==> config.mk <==
export PLATFORM = asap7
export DESIGN_NAME = apb_spi_mailbox
export DESIGN_NICKNAME = d
export VERILOG_FILES = /design/src/rtl/apb_spi_mailbox.sv
export SDC_FILE = /design/constraint.sdc
export NUM_CORES = 1
export LEC_CHECK = 0
export CORE_ASPECT_RATIO = 0.8
export CORE_MARGIN = 0.75
export CORE_UTILIZATION = 61
export CORNER = TC
export CTS_BUF_LIST = BUFx8_ASAP7_75t_R
export DETAILED_ROUTE_END_ITERATION = 8
export DONT_BUFFER_PORTS = 1
export PLACE_DENSITY = 0.79
export SLEW_MARGIN = 5
export SYNTH_ARGS = -nofsm -noshare
export SYNTH_HDL_FRONTEND = slang
export SYNTH_SLANG_ARGS = --single-unit
==> constraint.sdc <==
# times in ps, capacitances in fF
create_clock -name apb_pclk_i -period 855 [get_ports apb_pclk_i]
set_clock_uncertainty 5 [all_clocks]
set_input_delay 0 -clock apb_pclk_i [delete_from_list [all_inputs] [get_ports apb_pclk_i]]
set_output_delay 0 -clock apb_pclk_i [all_outputs]
set_load 3 [all_outputs]
==> src/rtl/apb_spi_mailbox.sv <==
// APB slave behind the SPI bridge: byte mailbox with two FIFOs, control/status/scratch
// registers, programmable wait states and a registered level interrupt.
module apb_spi_mailbox #(
   parameter int APB_ADDR_WIDTH = 12,
   parameter int APB_DATA_WIDTH = 8,
   parameter int FIFO_LOG_DEPTH = 2,
   parameter int WAIT_CYCLES    = 1
) (
   input  logic                      apb_pclk_i,
   input  logic                      apb_preset_ni,
   input  logic                      psel_i,
   input  logic                      penable_i,
   input  logic [APB_ADDR_WIDTH-1:0] paddr_i,
   input  logic                      pwrite_i,
   input  logic [APB_DATA_WIDTH-1:0] pwdata_i,
   output logic [APB_DATA_WIDTH-1:0] prdata_o,
   output logic                      pready_o,
   output logic [APB_DATA_WIDTH-1:0] host_rx_data_o,
   output logic                      host_rx_valid_o,
   input  logic                      host_rx_ready_i,
   input  logic [APB_DATA_WIDTH-1:0] host_tx_data_i,
   input  logic                      host_tx_valid_i,
   output logic                      host_tx_ready_o,
   output logic                      irq_o
);

   localparam int DEPTH = 1 << FIFO_LOG_DEPTH;
   localparam logic [3:0] WAIT_LIM = 4'(WAIT_CYCLES);
   localparam logic [APB_ADDR_WIDTH-1:0] ADDR_CTRL    = APB_ADDR_WIDTH'(0);
   localparam logic [APB_ADDR_WIDTH-1:0] ADDR_STATUS  = APB_ADDR_WIDTH'(1);
   localparam logic [APB_ADDR_WIDTH-1:0] ADDR_S2H     = APB_ADDR_WIDTH'(2);
   localparam logic [APB_ADDR_WIDTH-1:0] ADDR_H2S     = APB_ADDR_WIDTH'(3);
   localparam logic [APB_ADDR_WIDTH-1:0] ADDR_SCRATCH = APB_ADDR_WIDTH'(4);

   typedef logic [FIFO_LOG_DEPTH:0] ptr_t;

   function automatic logic ptr_full(input ptr_t w, input ptr_t r);
      return (w[FIFO_LOG_DEPTH] != r[FIFO_LOG_DEPTH]) &&
             (w[FIFO_LOG_DEPTH-1:0] == r[FIFO_LOG_DEPTH-1:0]);
   endfunction

   logic [3:0] wcnt;
   logic       irq_en, flush_s2h_q, flush_h2s_q, s2h_ovf, h2s_unf;
   logic [APB_DATA_WIDTH-1:0] scratch;
   ptr_t s2h_wptr, s2h_rptr, h2s_wptr, h2s_rptr;
   logic [APB_DATA_WIDTH-1:0] s2h_mem [DEPTH];
   logic [APB_DATA_WIDTH-1:0] h2s_mem [DEPTH];

   logic wr_commit, rd_commit;
   logic sel_ctrl, sel_status, sel_s2h, sel_h2s, sel_scratch;
   logic s2h_empty, s2h_full, h2s_empty, h2s_full;
   logic s2h_push, s2h_pop, h2s_push, h2s_pop, ovf_set, unf_set, ovf_clr, unf_clr;

   assign pready_o  = psel_i & penable_i & (wcnt == WAIT_LIM);
   assign wr_commit = pready_o & pwrite_i;
   assign rd_commit = pready_o & ~pwrite_i;

   assign sel_ctrl    = (paddr_i == ADDR_CTRL);
   assign sel_status  = (paddr_i == ADDR_STATUS);
   assign sel_s2h     = (paddr_i == ADDR_S2H);
   assign sel_h2s     = (paddr_i == ADDR_H2S);
   assign sel_scratch = (paddr_i == ADDR_SCRATCH);

   assign s2h_empty = (s2h_wptr == s2h_rptr);
   assign s2h_full  = ptr_full(s2h_wptr, s2h_rptr);
   assign h2s_empty = (h2s_wptr == h2s_rptr);
   assign h2s_full  = ptr_full(h2s_wptr, h2s_rptr);

   // Full/empty come from registered pointers, so a same-cycle host pop never rescues an overflow.
   assign s2h_push = wr_commit & sel_s2h & ~s2h_full;
   assign ovf_set  = wr_commit & sel_s2h & s2h_full;
   assign s2h_pop  = host_rx_ready_i & ~s2h_empty;
   assign h2s_push = host_tx_valid_i & ~h2s_full;
   assign h2s_pop  = rd_commit & sel_h2s & ~h2s_empty;
   assign unf_set  = rd_commit & sel_h2s & h2s_empty;
   assign ovf_clr  = wr_commit & sel_status & pwdata_i[4];
   assign unf_clr  = wr_commit & sel_status & pwdata_i[5];

   assign host_rx_data_o  = s2h_mem[s2h_rptr[FIFO_LOG_DEPTH-1:0]];
   assign host_rx_valid_o = ~s2h_empty;
   assign host_tx_ready_o = ~h2s_full;

   always_ff @(posedge apb_pclk_i or negedge apb_preset_ni) begin
      if (!apb_preset_ni) begin
         wcnt        <= '0;
         irq_en      <= 1'b0;
         flush_s2h_q <= 1'b0;
         flush_h2s_q <= 1'b0;
         s2h_ovf     <= 1'b0;
         h2s_unf     <= 1'b0;
         scratch     <= '0;
         irq_o       <= 1'b0;
      end else begin
         wcnt        <= (psel_i & penable_i & ~pready_o) ? wcnt + 4'd1 : 4'd0;
         flush_s2h_q <= wr_commit & sel_ctrl & pwdata_i[1];
         flush_h2s_q <= wr_commit & sel_ctrl & pwdata_i[2];
         if (wr_commit & sel_ctrl)    irq_en  <= pwdata_i[0];
         if (wr_commit & sel_scratch) scratch <= pwdata_i;
         s2h_ovf <= ovf_set | (s2h_ovf & ~ovf_clr);
         h2s_unf <= unf_set | (h2s_unf & ~unf_clr);
         irq_o   <= irq_en & (~s2h_empty | s2h_ovf | h2s_unf);
      end
   end

   // A pending flush overrides any push or pop in the same cycle.
   always_ff @(posedge apb_pclk_i or negedge apb_preset_ni) begin
      if (!apb_preset_ni) begin
         s2h_wptr <= '0;
         s2h_rptr <= '0;
      end else if (flush_s2h_q) begin
         s2h_rptr <= s2h_wptr;
      end else begin
         if (s2h_push) s2h_wptr <= s2h_wptr + ptr_t'(1);
         if (s2h_pop)  s2h_rptr <= s2h_rptr + ptr_t'(1);
      end
   end

   always_ff @(posedge apb_pclk_i or negedge apb_preset_ni) begin
      if (!apb_preset_ni) begin
         h2s_wptr <= '0;
         h2s_rptr <= '0;
      end else if (flush_h2s_q) begin
         h2s_rptr <= h2s_wptr;
      end else begin
         if (h2s_push) h2s_wptr <= h2s_wptr + ptr_t'(1);
         if (h2s_pop)  h2s_rptr <= h2s_rptr + ptr_t'(1);
      end
   end

   always_ff @(posedge apb_pclk_i) begin
      if (s2h_push) s2h_mem[s2h_wptr[FIFO_LOG_DEPTH-1:0]] <= pwdata_i;
      if (h2s_push) h2s_mem[h2s_wptr[FIFO_LOG_DEPTH-1:0]] <= host_tx_data_i;
   end

   always_comb begin
      prdata_o = '0;
      if (rd_commit) begin
         if (sel_ctrl)
            prdata_o = APB_DATA_WIDTH'(irq_en);
         else if (sel_status)
            prdata_o = APB_DATA_WIDTH'({h2s_unf, s2h_ovf, h2s_full, h2s_empty, s2h_full, s2h_empty});
         else if (sel_h2s && !h2s_empty)
            prdata_o = h2s_mem[h2s_rptr[FIFO_LOG_DEPTH-1:0]];
         else if (sel_scratch)
            prdata_o = scratch;
      end
   end

endmodule

==> results_dict.tcl, run 1 <==
set metrics [dict create \
    crit_path_cell_trace "BUFx3 -> XOR2x2 -> OA31x2 -> AND3x1 -> NAND2x1 -> BUFx2 -> OAI21x1 -> BUFx2" \
    pin_count 55 \
    synthToLayoutAreaGrowth_pct 15.3 \
    cts_buffers 9 \
    fin_setup_tns_ps 0 \
    tightest_slew_ps 161 \
    die_h_um 11.2 \
    clk_path_buf_depth 2 \
    route.m3.wl_um 631 \
    grtUsagem4 0.0383 \
    synthAdderAreaFrac 0 \
    grt_util_m2 0.261 \
    grt.overflow.total 0 \
    outcome "finished clean" \
    drc 0 \
    fin_crit_ps 397 \
    ir_drop_v 0.00205 \
    chipWidth_um 13.6 \
    path_common_cell "BUFx2" \
    synth-async-reset-ratio 0.319 \
    p_sw_uw 153 \
    endpoint_kind "flop" \
    worst-path-buf-inv 3 \
    synth_top_area_cell "DFFHQNx1" \
    drive_gt1_frac 0.380 \
    grt_pass1_vias 4647 \
    m4_length_um 147 \
    rows 35 \
    fmax_mhz 2520 \
    synth_xor_area_frac 0.0472 \
    synth_simple_gate_area_frac 0.242 \
    fin_cells 733 \
    syn_area_per_cell_sq_um 0.132 \
    crit_path_start_kind "flop" \
    postCtsResizedCells 0 \
    wl_mm 1.31 \
    pre_cts_ws_ps 478 \
    final-setup-viol-count 0 \
    num_antenna_cells 0 \
    cp.arrival_ps 435 \
    synth_top_area_frac 0.262 \
    grt_busiest_layer "M2" \
    rsz0062_at_grt "no" \
    dp.cells 607 \
    drv_slew 0 \
    crit_slowest_cell "AND3x1" \
    nets 693 \
    power_uw 462 \
    initial_core_util 0.627 \
    grt_pass1_wl_mm 2.12 \
    clk_pin_slew_ps 17 \
    seq_area_frac_synth 0.421 \
    m2Wirelength_um 507 \
    yosysWarnings 1 \
    die_area_sq_um 152 \
    cts_tree "built" \
    grtUsageTotal 0.109 \
    core_area_sq_um 114 \
    syn_inst 540 \
    pwr-share-clk 0.198 \
    cp.required_ps 894 \
    place.gp.congestion 0.569 \
    power_density_nw_per_um2 5610 \
    cp_top_family "simple AND/OR/NAND/NOR gates" \
    vias 5076 \
    synth_top_flop_cell "DFFHQNx1" \
    maxCapViolCount 0 \
    dr.pass1.iters 3 \
    p_leak_uw 0.0704 \
    cts_root_buf "BUFx8" \
    post-cts-setup-buffer-count 0 \
    maxSlewHeadroom 0.495 \
    avgRoutedWirePerCell_um 1.79 \
    finalHoldViolCount 0 \
    combPwrFrac 0.381 \
    io_buffers 0 \
    dp_hpwl_um 881 \
    placed_area_sq_um 71.9 \
    synth_cell_type_count 33 \
    critPathKind "reg2reg" \
    slowest_delay_ps 89 \
    cts.sinks 94 \
    hp-class "in2reg" \
    setup_ws_ps 458 \
    swShare 0.332 \
    p_int_uw 308 \
    synth_comb_area_leader "simple AND/OR/NAND/NOR gates" \
    synth_area_sq_um 71.3 \
    drtAntennaViolNets 0 \
    ys_top_cells_by_area "DFFHQNx1, DFFASRHQNx1, NAND2x1" \
    fin_crit_sh 0.464 \
    grt.m3_usage 0.212 \
    synth-compound-area-share 0.214 \
    vias_per_cell 6.92 \
    grt_max_degree 37 \
    clk-insertion-delay-late_ps 54 \
    ctsHtreeMaxLevel 3 \
    synth_seq_cells 94 \
    crit_path_max_fanout 36 \
    p_seq_frac 0.421 \
    first_iter_violations 94 \
    final_area_sq_um 82.2 \
]
## layout by cell type, fill, tap and decap left out
cell         count
AOI22x1          1
OA31x2           1
OR4x1            6
NAND2x1         88
BUFx2          110
BUFx8           11
DFFASRHQNx1     30
BUFx3            2
AO222x2          4
NAND3x1          3
XNOR2x2         15
OAI21x1          3
AOI21x1          4
AND5x1           1
INVx3            3
DFFHQNx1        64
AO221x1          1
AO32x1           1
INVx1           55
NOR2x1          41
AOI211x1         1
XOR2x2           6
OA211x2         21
AO21x1          48
AND4x1           2
OR3x1            8
OA21x2          62
INVx6            1
AND2x2          10
OR5x1           11
AND3x1          11
NOR3x1           2
TIEHIx1         30
INVx2            1
OR2x2            5
## synthesized netlist by cell type (3+ instances only)
| library cell | number |
|---|---|
| AND3x1 | 11 |
| AND2x2 | 10 |
| AO222x2 | 4 |
| INVx1 | 55 |
| OA211x2 | 21 |
| NAND3x1 | 3 |
| NAND2x1 | 88 |
| DFFASRHQNx1 | 30 |
| BUFx2 | 25 |
| OR2x2 | 5 |
| XNOR2x2 | 15 |
| OAI21x1 | 3 |
| AOI21x1 | 4 |
| AO21x1 | 48 |
| NOR2x1 | 41 |
| OR3x1 | 8 |
| OR5x1 | 11 |
| OA21x2 | 62 |
| XOR2x2 | 6 |
| DFFHQNx1 | 64 |
| BUFx3 | 6 |
| OR4x1 | 6 |
## tightest hold or removal path: stages
cell and delay [ps]:
BUFx2 15, NAND2x1 12, XNOR2x2 26, OA21x2 23
## cell type report
type	instances	area, sq um
clock buffers	11	1.92
clock inverters	5	0.394
fillers	584	31.6
inverters	55	2.41
multi-input cells	356	35.9
flip-flops and latches	94	30.0
well taps	70	2.04
tie cells	30	1.31
repair buffers	112	8.19
## per-stage QoR
stage,utilization,hold slack [ps]
2_1_floorplan,-,-26.2
3_5_place_dp,0.632,-25.4
6_report,0.723,1.56
4_1_cts,0.722,0.331
5_1_grt,0.723,0.599
3_3_place_gp,0.632,-25.4
## kinds of logic (layout without fill, tap and decap cells)
group,after synthesis,after routing
simple gates,188,188
other cells,1,30
xor+xnor,21,21
flops,94,94
buf+inv,89,183
compound gates,147,147
## registers in the layout, summed over array words and instances, names as in the netlist, 3 cells and up
register	flops
h2s_mem	32
h2s_rptr	3
h2s_wptr	3
s2h_mem	32
s2h_rptr	3
s2h_wptr	3
scratch	8
wcnt	4
## timing repair
item	in CTS	in global routing
hold buffers	109	1
setup endpoints to repair	0	0
endpoints found under the hold margin	115	1
## per-layer routing
metal,up-vias,share of wire
M1,2002,-
M2,2731,0.39
M3,297,0.48
M4,46,0.11
M5,0,0.020
M6,0,0
M7,-,0
## power by group through the flow
stage | combinational (uW) | sequential, uW | clock, uW
CTS | 174 | 194 | 91.6
floorplan | 151 | 191 | 0
detailed placement | 152 | 198 | 0
global route | 183 | 196 | 95.7
global placement | 149 | 198 | 0
finish | 176 | 194 | 91.4
## worst paths after layout
check,from,end,slack (ps),cells past startpoint
setup reg to reg,h2s_rptr[1],h2s_mem[2][7],458,8
setup / recovery,h2s_rptr[1],h2s_mem[2][7],458,8
max in group asynchronous,apb_preset_ni,scratch[2],807,4
min in group asynchronous,apb_preset_ni,h2s_wptr[2],5,4
hold / removal,host_rx_ready_i,s2h_rptr[0],2,4
hold reg to reg,h2s_mem[0][4],h2s_mem[0][4],61,2
Power figures use the tool's default switching activity.
==> inputs of run 2 (changes only) <==
--- a/config.mk
+++ b/config.mk
@@ -7,12 +7,12 @@
 export LEC_CHECK = 0
 export CORE_ASPECT_RATIO = 0.8
 export CORE_MARGIN = 0.75
-export CORE_UTILIZATION = 61
+export CORE_UTILIZATION = 59
 export CORNER = TC
 export CTS_BUF_LIST = BUFx8_ASAP7_75t_R
 export DETAILED_ROUTE_END_ITERATION = 8
 export DONT_BUFFER_PORTS = 1
-export PLACE_DENSITY = 0.79
+export PLACE_DENSITY = 0.8
 export SLEW_MARGIN = 5
 export SYNTH_ARGS = -nofsm -noshare
 export SYNTH_HDL_FRONTEND = slang
==> constraint.sdc (replaced) <==
# times in ps, capacitances in fF
create_clock -name apb_pclk_i -period 340 [get_ports apb_pclk_i]
set_clock_uncertainty 5 [all_clocks]
set_input_delay 0 -clock apb_pclk_i [delete_from_list [all_inputs] [get_ports apb_pclk_i]]
set_output_delay 0 -clock apb_pclk_i [all_outputs]
set_load 3 [all_outputs]
==> run 2 against run 1 <==
Critical path depth decreased by 1; critical endpoint is now s2h_mem[1][7]; highest routed layer unchanged; critical path type unchanged; sequential share of layout area shrank 1.0 points; utilization shrank 1.3 points; global-route usage rose by 0.30 points.
==> results_dict.tcl, run 2 (same netlist as run 1, synthesis figures left out) <==
set metrics [dict create \
    first_iter_violations 110 \
    dp.cells 623 \
    rr_startpoint "wcnt[2]" \
    fin_setup_tns_ps 0 \
    power_density_nw_per_um2 14200 \
    synthToLayoutAreaGrowth_pct 18.6 \
    drc 0 \
    die_area_sq_um 156 \
    reg2reg_depth 7 \
    min_path_cells 4 \
    fin_crit_ps 332 \
    grt.overflow.total 0 \
    cp.required_ps 379 \
    drive_gt1_frac 0.405 \
    cts_tree "built" \
    hp-class "in2reg" \
    nets 716 \
    grt_pass1_vias 4848 \
    grt_pass1_wl_mm 2.25 \
    nFillCells 597 \
    ir_drop_v 0.00481 \
    grtUsageTotal 0.112 \
    final_common_cell "BUFx2" \
    fmax_mhz 3010 \
    initial_core_util 0.599 \
    pin_count 55 \
    pwr-share-clk 0.202 \
    worstReg2RegEnd "s2h_mem[1][7]" \
    maxSlewHeadroom 0.560 \
    grt_max_degree 35 \
    fin_crit_sh 0.977 \
    crit_path_start_kind "flop" \
    mostFrequentLayoutCells "BUFx2, NAND2x1, DFFHQNx1" \
    min_to "h2s_mem[1][7]" \
    p_sw_uw 399 \
    ctsHtreeMaxLevel 3 \
    cts.sinks 94 \
    endpoint_kind "flop" \
    drv_slew 0 \
    crit_path_max_fanout 16 \
    fin_cells 758 \
    tightest_slew_ps 141 \
    maxCapViolCount 0 \
    drtAntennaViolNets 0 \
    cts_root_buf "BUFx8" \
    rows 36 \
    num_antenna_cells 0 \
    chipWidth_um 13.8 \
    vias 5171 \
    rsz0062_at_grt "no" \
    outcome "finished clean" \
    critPathKind "reg2reg" \
    die_h_um 11.3 \
    cts_buffers 9 \
    p_int_uw 799 \
    multi_input_area_sq_um 36.0 \
    swShare 0.333 \
    regToRegSetupSlack_ps 8 \
    final-setup-viol-count 0 \
    dp_hpwl_um 895 \
    io_buffers 0 \
    clk_path_buf_depth 2 \
    register_area_sq_um 30.0 \
    worstHoldStart "host_tx_data_i[7]" \
    core_area_sq_um 119 \
    p_leak_uw 0.0740 \
    p_seq_frac 0.398 \
    clk-insertion-delay-late_ps 55 \
    place.gp.congestion 0.579 \
    clk_pin_slew_ps 18 \
    finalHoldViolCount 0 \
    avgRoutedWirePerCell_um 1.81 \
    cp.arrival_ps 372 \
    vias_per_cell 6.82 \
    combPwrFrac 0.400 \
    dr.pass1.iters 4 \
    wl_mm 1.37 \
]
## run 2: cell count changes in the layout (fill, tap and decap cells not counted), sizes merged
cell,change
INV,-1
CKINVDC,+1
BUF,+23
## run 2: repair_timing
| item | CTS | global route |
|---|---|---|
| hold endpoints to repair | 115 | 2 |
| hold buffers | 115 | 1 |
| resized for setup | 1 | 2 |
| cloned | 0 | 0 |
| endpoints found under the setup margin | 5 | 8 |
| setup buffers | 1 | 2 |
## run 2: power groups by stage
stage	combinational [uW]	sequential, uW	clock, uW
after floorplan	380	480	0
after global placement	398	490	0
after detailed placement	403	491	0
after CTS	471	477	242
after global routing	501	481	253
final	479	477	241
## run 2: how the worst max path moves through the flow
stage	startpoint	endpoint	slack, ps	cells past startpoint
floorplan	wcnt[2]	s2h_mem[2][5]	15	8
global placement	wcnt[2]	s2h_mem[3][6]	27	6
detailed placement	wcnt[2]	s2h_mem[0][6]	20	6
CTS	h2s_wptr[2]	prdata_o[1]	2	5
global route	wcnt[2]	s2h_mem[1][7]	2	7
finish	wcnt[2]	s2h_mem[1][7]	8	7
## run 2: final cells by class
class | count | area share
clock inverters | 5 | 0.00793
clock buffers | 11 | 0.0227
flip-flops and latches | 94 | 0.355
repair buffers | 135 | 0.120
well taps | 72 | 0.0248
inverters | 55 | 0.0286
tie cells | 30 | 0.0155
multi-input cells | 356 | 0.425
## run 2: metal layers
metal,global-route usage,wire (um)
M2,0.256,513
M3,0.226,666
M4,0.0379,164
M5,0.0264,30
M6,0,0
M7,0,0
## run 2: critical path: stages, from the launching register on
cell         delay [ps]
DFFASRHQNx1          71
NAND2x1              25
OR5x2                73
OR5x1                49
BUFx3                35
NAND2x1              18
OA21x2               23
BUFx2                18
## run 2: through the flow
step	utilization	power [uW]	setup slack [ps]	hold slack (ps)	instance area, sq um
after floorplan	-	860	15.3	-26.2	72.6
after global placement	0.615	887	26.6	-25.7	73.2
after detailed placement	0.615	894	20.5	-25.7	73.2
after CTS	0.708	1190	1.87	0.0671	84.3
after global routing	0.710	1230	2.04	1.36	84.6
final	0.710	1200	7.96	2.43	84.6
==> inputs of run 3 (changes only) <==
--- a/config.mk
+++ b/config.mk
@@ -5,14 +5,15 @@
 export SDC_FILE = /design/constraint.sdc
 export NUM_CORES = 1
 export LEC_CHECK = 0
+export ABC_CLOCK_PERIOD_IN_PS = 340
 export CORE_ASPECT_RATIO = 0.8
-export CORE_MARGIN = 0.75
-export CORE_UTILIZATION = 59
+export CORE_MARGIN = 3
+export CORE_UTILIZATION = 45
 export CORNER = TC
 export CTS_BUF_LIST = BUFx8_ASAP7_75t_R
 export DETAILED_ROUTE_END_ITERATION = 8
 export DONT_BUFFER_PORTS = 1
-export PLACE_DENSITY = 0.8
+export PLACE_DENSITY = 0.64
 export SLEW_MARGIN = 5
 export SYNTH_ARGS = -nofsm -noshare
 export SYNTH_HDL_FRONTEND = slang
==> run 3 against run 2 <==
Non-clock buffer count is the same; first-iteration DRC count shrank 26%; register-to-register slack gained 2 ps; fmax grew 0.48%; cell count grew 1.1%; flip-flop and latch count is the same; sequential share of layout area shrank 0.079 points; critical path depth is the same; die area grew 120%; power shrank 1.3%; design area grew 0.22%; critical endpoint is now s2h_mem[2][7]; largest cell class unchanged; largest power group is now sequential cells.
==> results_dict.tcl, run 3 (same netlist as run 1, synthesis figures left out) <==
set metrics [dict create \
    clk-insertion-delay-late_ps 57 \
    fin_crit_ps 330 \
    drtAntennaViolNets 0 \
    p_leak_uw 0.0743 \
    setup_ws_ps 9.53 \
    die_h_um 17.3 \
    mostFrequentLayoutCells "BUFx2, NAND2x1, DFFHQNx1" \
    cp.arrival_ps 371 \
    pin_count 55 \
    pre_cts_ws_ps 22.8 \
    fmax_mhz 3030 \
    grtUsageTotal 0.0531 \
    fin_crit_sh 0.972 \
    chipWidth_um 20.1 \
    crit_slowest_cell "OR5x2" \
    cp.required_ps 380 \
    crit_path_max_fanout 16 \
    grt_pass1_wl_mm 2.40 \
    first_iter_violations 81 \
    ctsHtreeMaxLevel 3 \
    vias_per_cell 6.66 \
    grt.overflow.total 0 \
    slowest_delay_ps 74 \
    cp_top_family "simple AND/OR/NAND/NOR gates" \
    power_density_nw_per_um2 13900 \
    avgRoutedWirePerCell_um 1.99 \
    outcome "finished clean" \
    rsz0062_at_grt "no" \
    cts_root_buf "BUFx8" \
    rows 40 \
    place.gp.congestion 0.545 \
    ir_drop_v 0.00630 \
    cts_buffers 9 \
    wl_mm 1.52 \
    fin_setup_tns_ps 0 \
    maxCapViolCount 0 \
    tightest_slew_ps 137 \
    path_common_cell "NAND2x1" \
    io_buffers 0 \
    drive_gt1_frac 0.405 \
    crit_path_cell_trace "NAND2x1 -> OR5x2 -> OR5x1 -> BUFx3 -> NAND2x1 -> OA21x2 -> BUFx2" \
    synthToLayoutAreaGrowth_pct 18.9 \
    critPathKind "reg2reg" \
    core_area_sq_um 152 \
    die_area_sq_um 346 \
    crit_path_start_kind "flop" \
    finalHoldViolCount 0 \
    nFillCells 860 \
    vias 5102 \
    clk_pin_slew_ps 19 \
    cts_tree "built" \
    endpoint_kind "flop" \
    nets 716 \
    final_common_cell "BUFx2" \
    cts.sinks 94 \
    worst-path-buf-inv 2 \
    drv_slew 0 \
    dp_hpwl_mm 1.05 \
    drc 0 \
    initial_core_util 0.470 \
    maxSlewHeadroom 0.572 \
    final-setup-viol-count 0 \
    num_antenna_cells 0 \
    dr.pass1.iters 3 \
    hp-class "in2reg" \
    grt_max_degree 35 \
    clk_path_buf_depth 2 \
    grt_pass1_vias 4647 \
]
run 3: cell types whose count changed in the layout (fill, tap and decap cells not counted):
cell | before | now
BUFx4f | 0 | 1
INVx3 | 2 | 3
BUFx3 | 18 | 19
CKINVDCx5p33 | 0 | 1
BUFx8 | 11 | 10
CKINVDCx8 | 1 | 0
BUFx2 | 116 | 114
run 3: area by class of cell:
cell class / count / area (sq um) / area share
Tie cell: 30 / 1.31 / 0.0155
Multi-Input combinational cell: 356 / 36.0 / 0.424
Sequential cell: 94 / 30.0 / 0.354
Tap cell: 80 / 2.33 / 0.0275
Timing Repair Buffer: 135 / 10.2 / 0.121
Clock inverter: 6 / 0.744 / 0.00877
Inverter: 55 / 2.42 / 0.0285
Clock buffer: 10 / 1.75 / 0.0206
run 3: through the flow:
step                      instance area [sq um]  cells  hold slack, ps   util  total power, uW
after floorplan                            72.6    569           -26.2      -              860
after global placement                     73.3    629           -25.0  0.483              891
after detailed placement                   73.3    629           -25.0  0.483              894
after CTS                                  84.7    765           0.154  0.558             1190
after global routing                       84.8    766           0.765  0.559             1230
final                                      84.8    766            1.77  0.559             1180
run 3: worst paths after layout:
| path | startpoint | to | slack, ps | cells after the start |
|---|---|---|---|---|
| min in group asynchronous | apb_preset_ni | h2s_rptr[0] | 8 | 4 |
| min reg2reg | h2s_mem[3][1] | h2s_mem[3][1] | 61 | 2 |
| max | wcnt[2] | s2h_mem[2][7] | 10 | 7 |
| min | host_tx_data_i[7] | h2s_mem[1][7] | 2 | 4 |
| max in group asynchronous | apb_preset_ni | h2s_wptr[1] | 286 | 4 |
| max reg2reg | wcnt[2] | s2h_mem[2][7] | 10 | 7 |
run 3: metal layers:
layer	vias up	global-route usage	routed length, um
M5	0	0.0155	55
M1	2048	-	-
M6	0	0	0
M2	2759	0.127	650
M3	260	0.0880	637
M4	35	0.0316	181
M7	-	0	0
run 3: where the power goes:
group	leakage (uW)	internal (uW)	switching [uW]	total (uW)
registers	0.0194	423	52.2	475
clock network	0.00302	109	123	232
logic	0.0519	253	222	475
total	0.0743	785	397	1180
run 3: what timing repair did:
item                                   4_1_cts  5_1_grt
setup buffers                                6        1
setup endpoints to repair                    8        9
gates resized for setup                      1        3
endpoints found under the hold margin      116        0
hold buffers                               114        0
run 3: worst min-delay path: cells and delay by family:
family,cells,cell delay (ps)
AO/OA/AOI/OAI,1,21
buffers and inverters,3,56
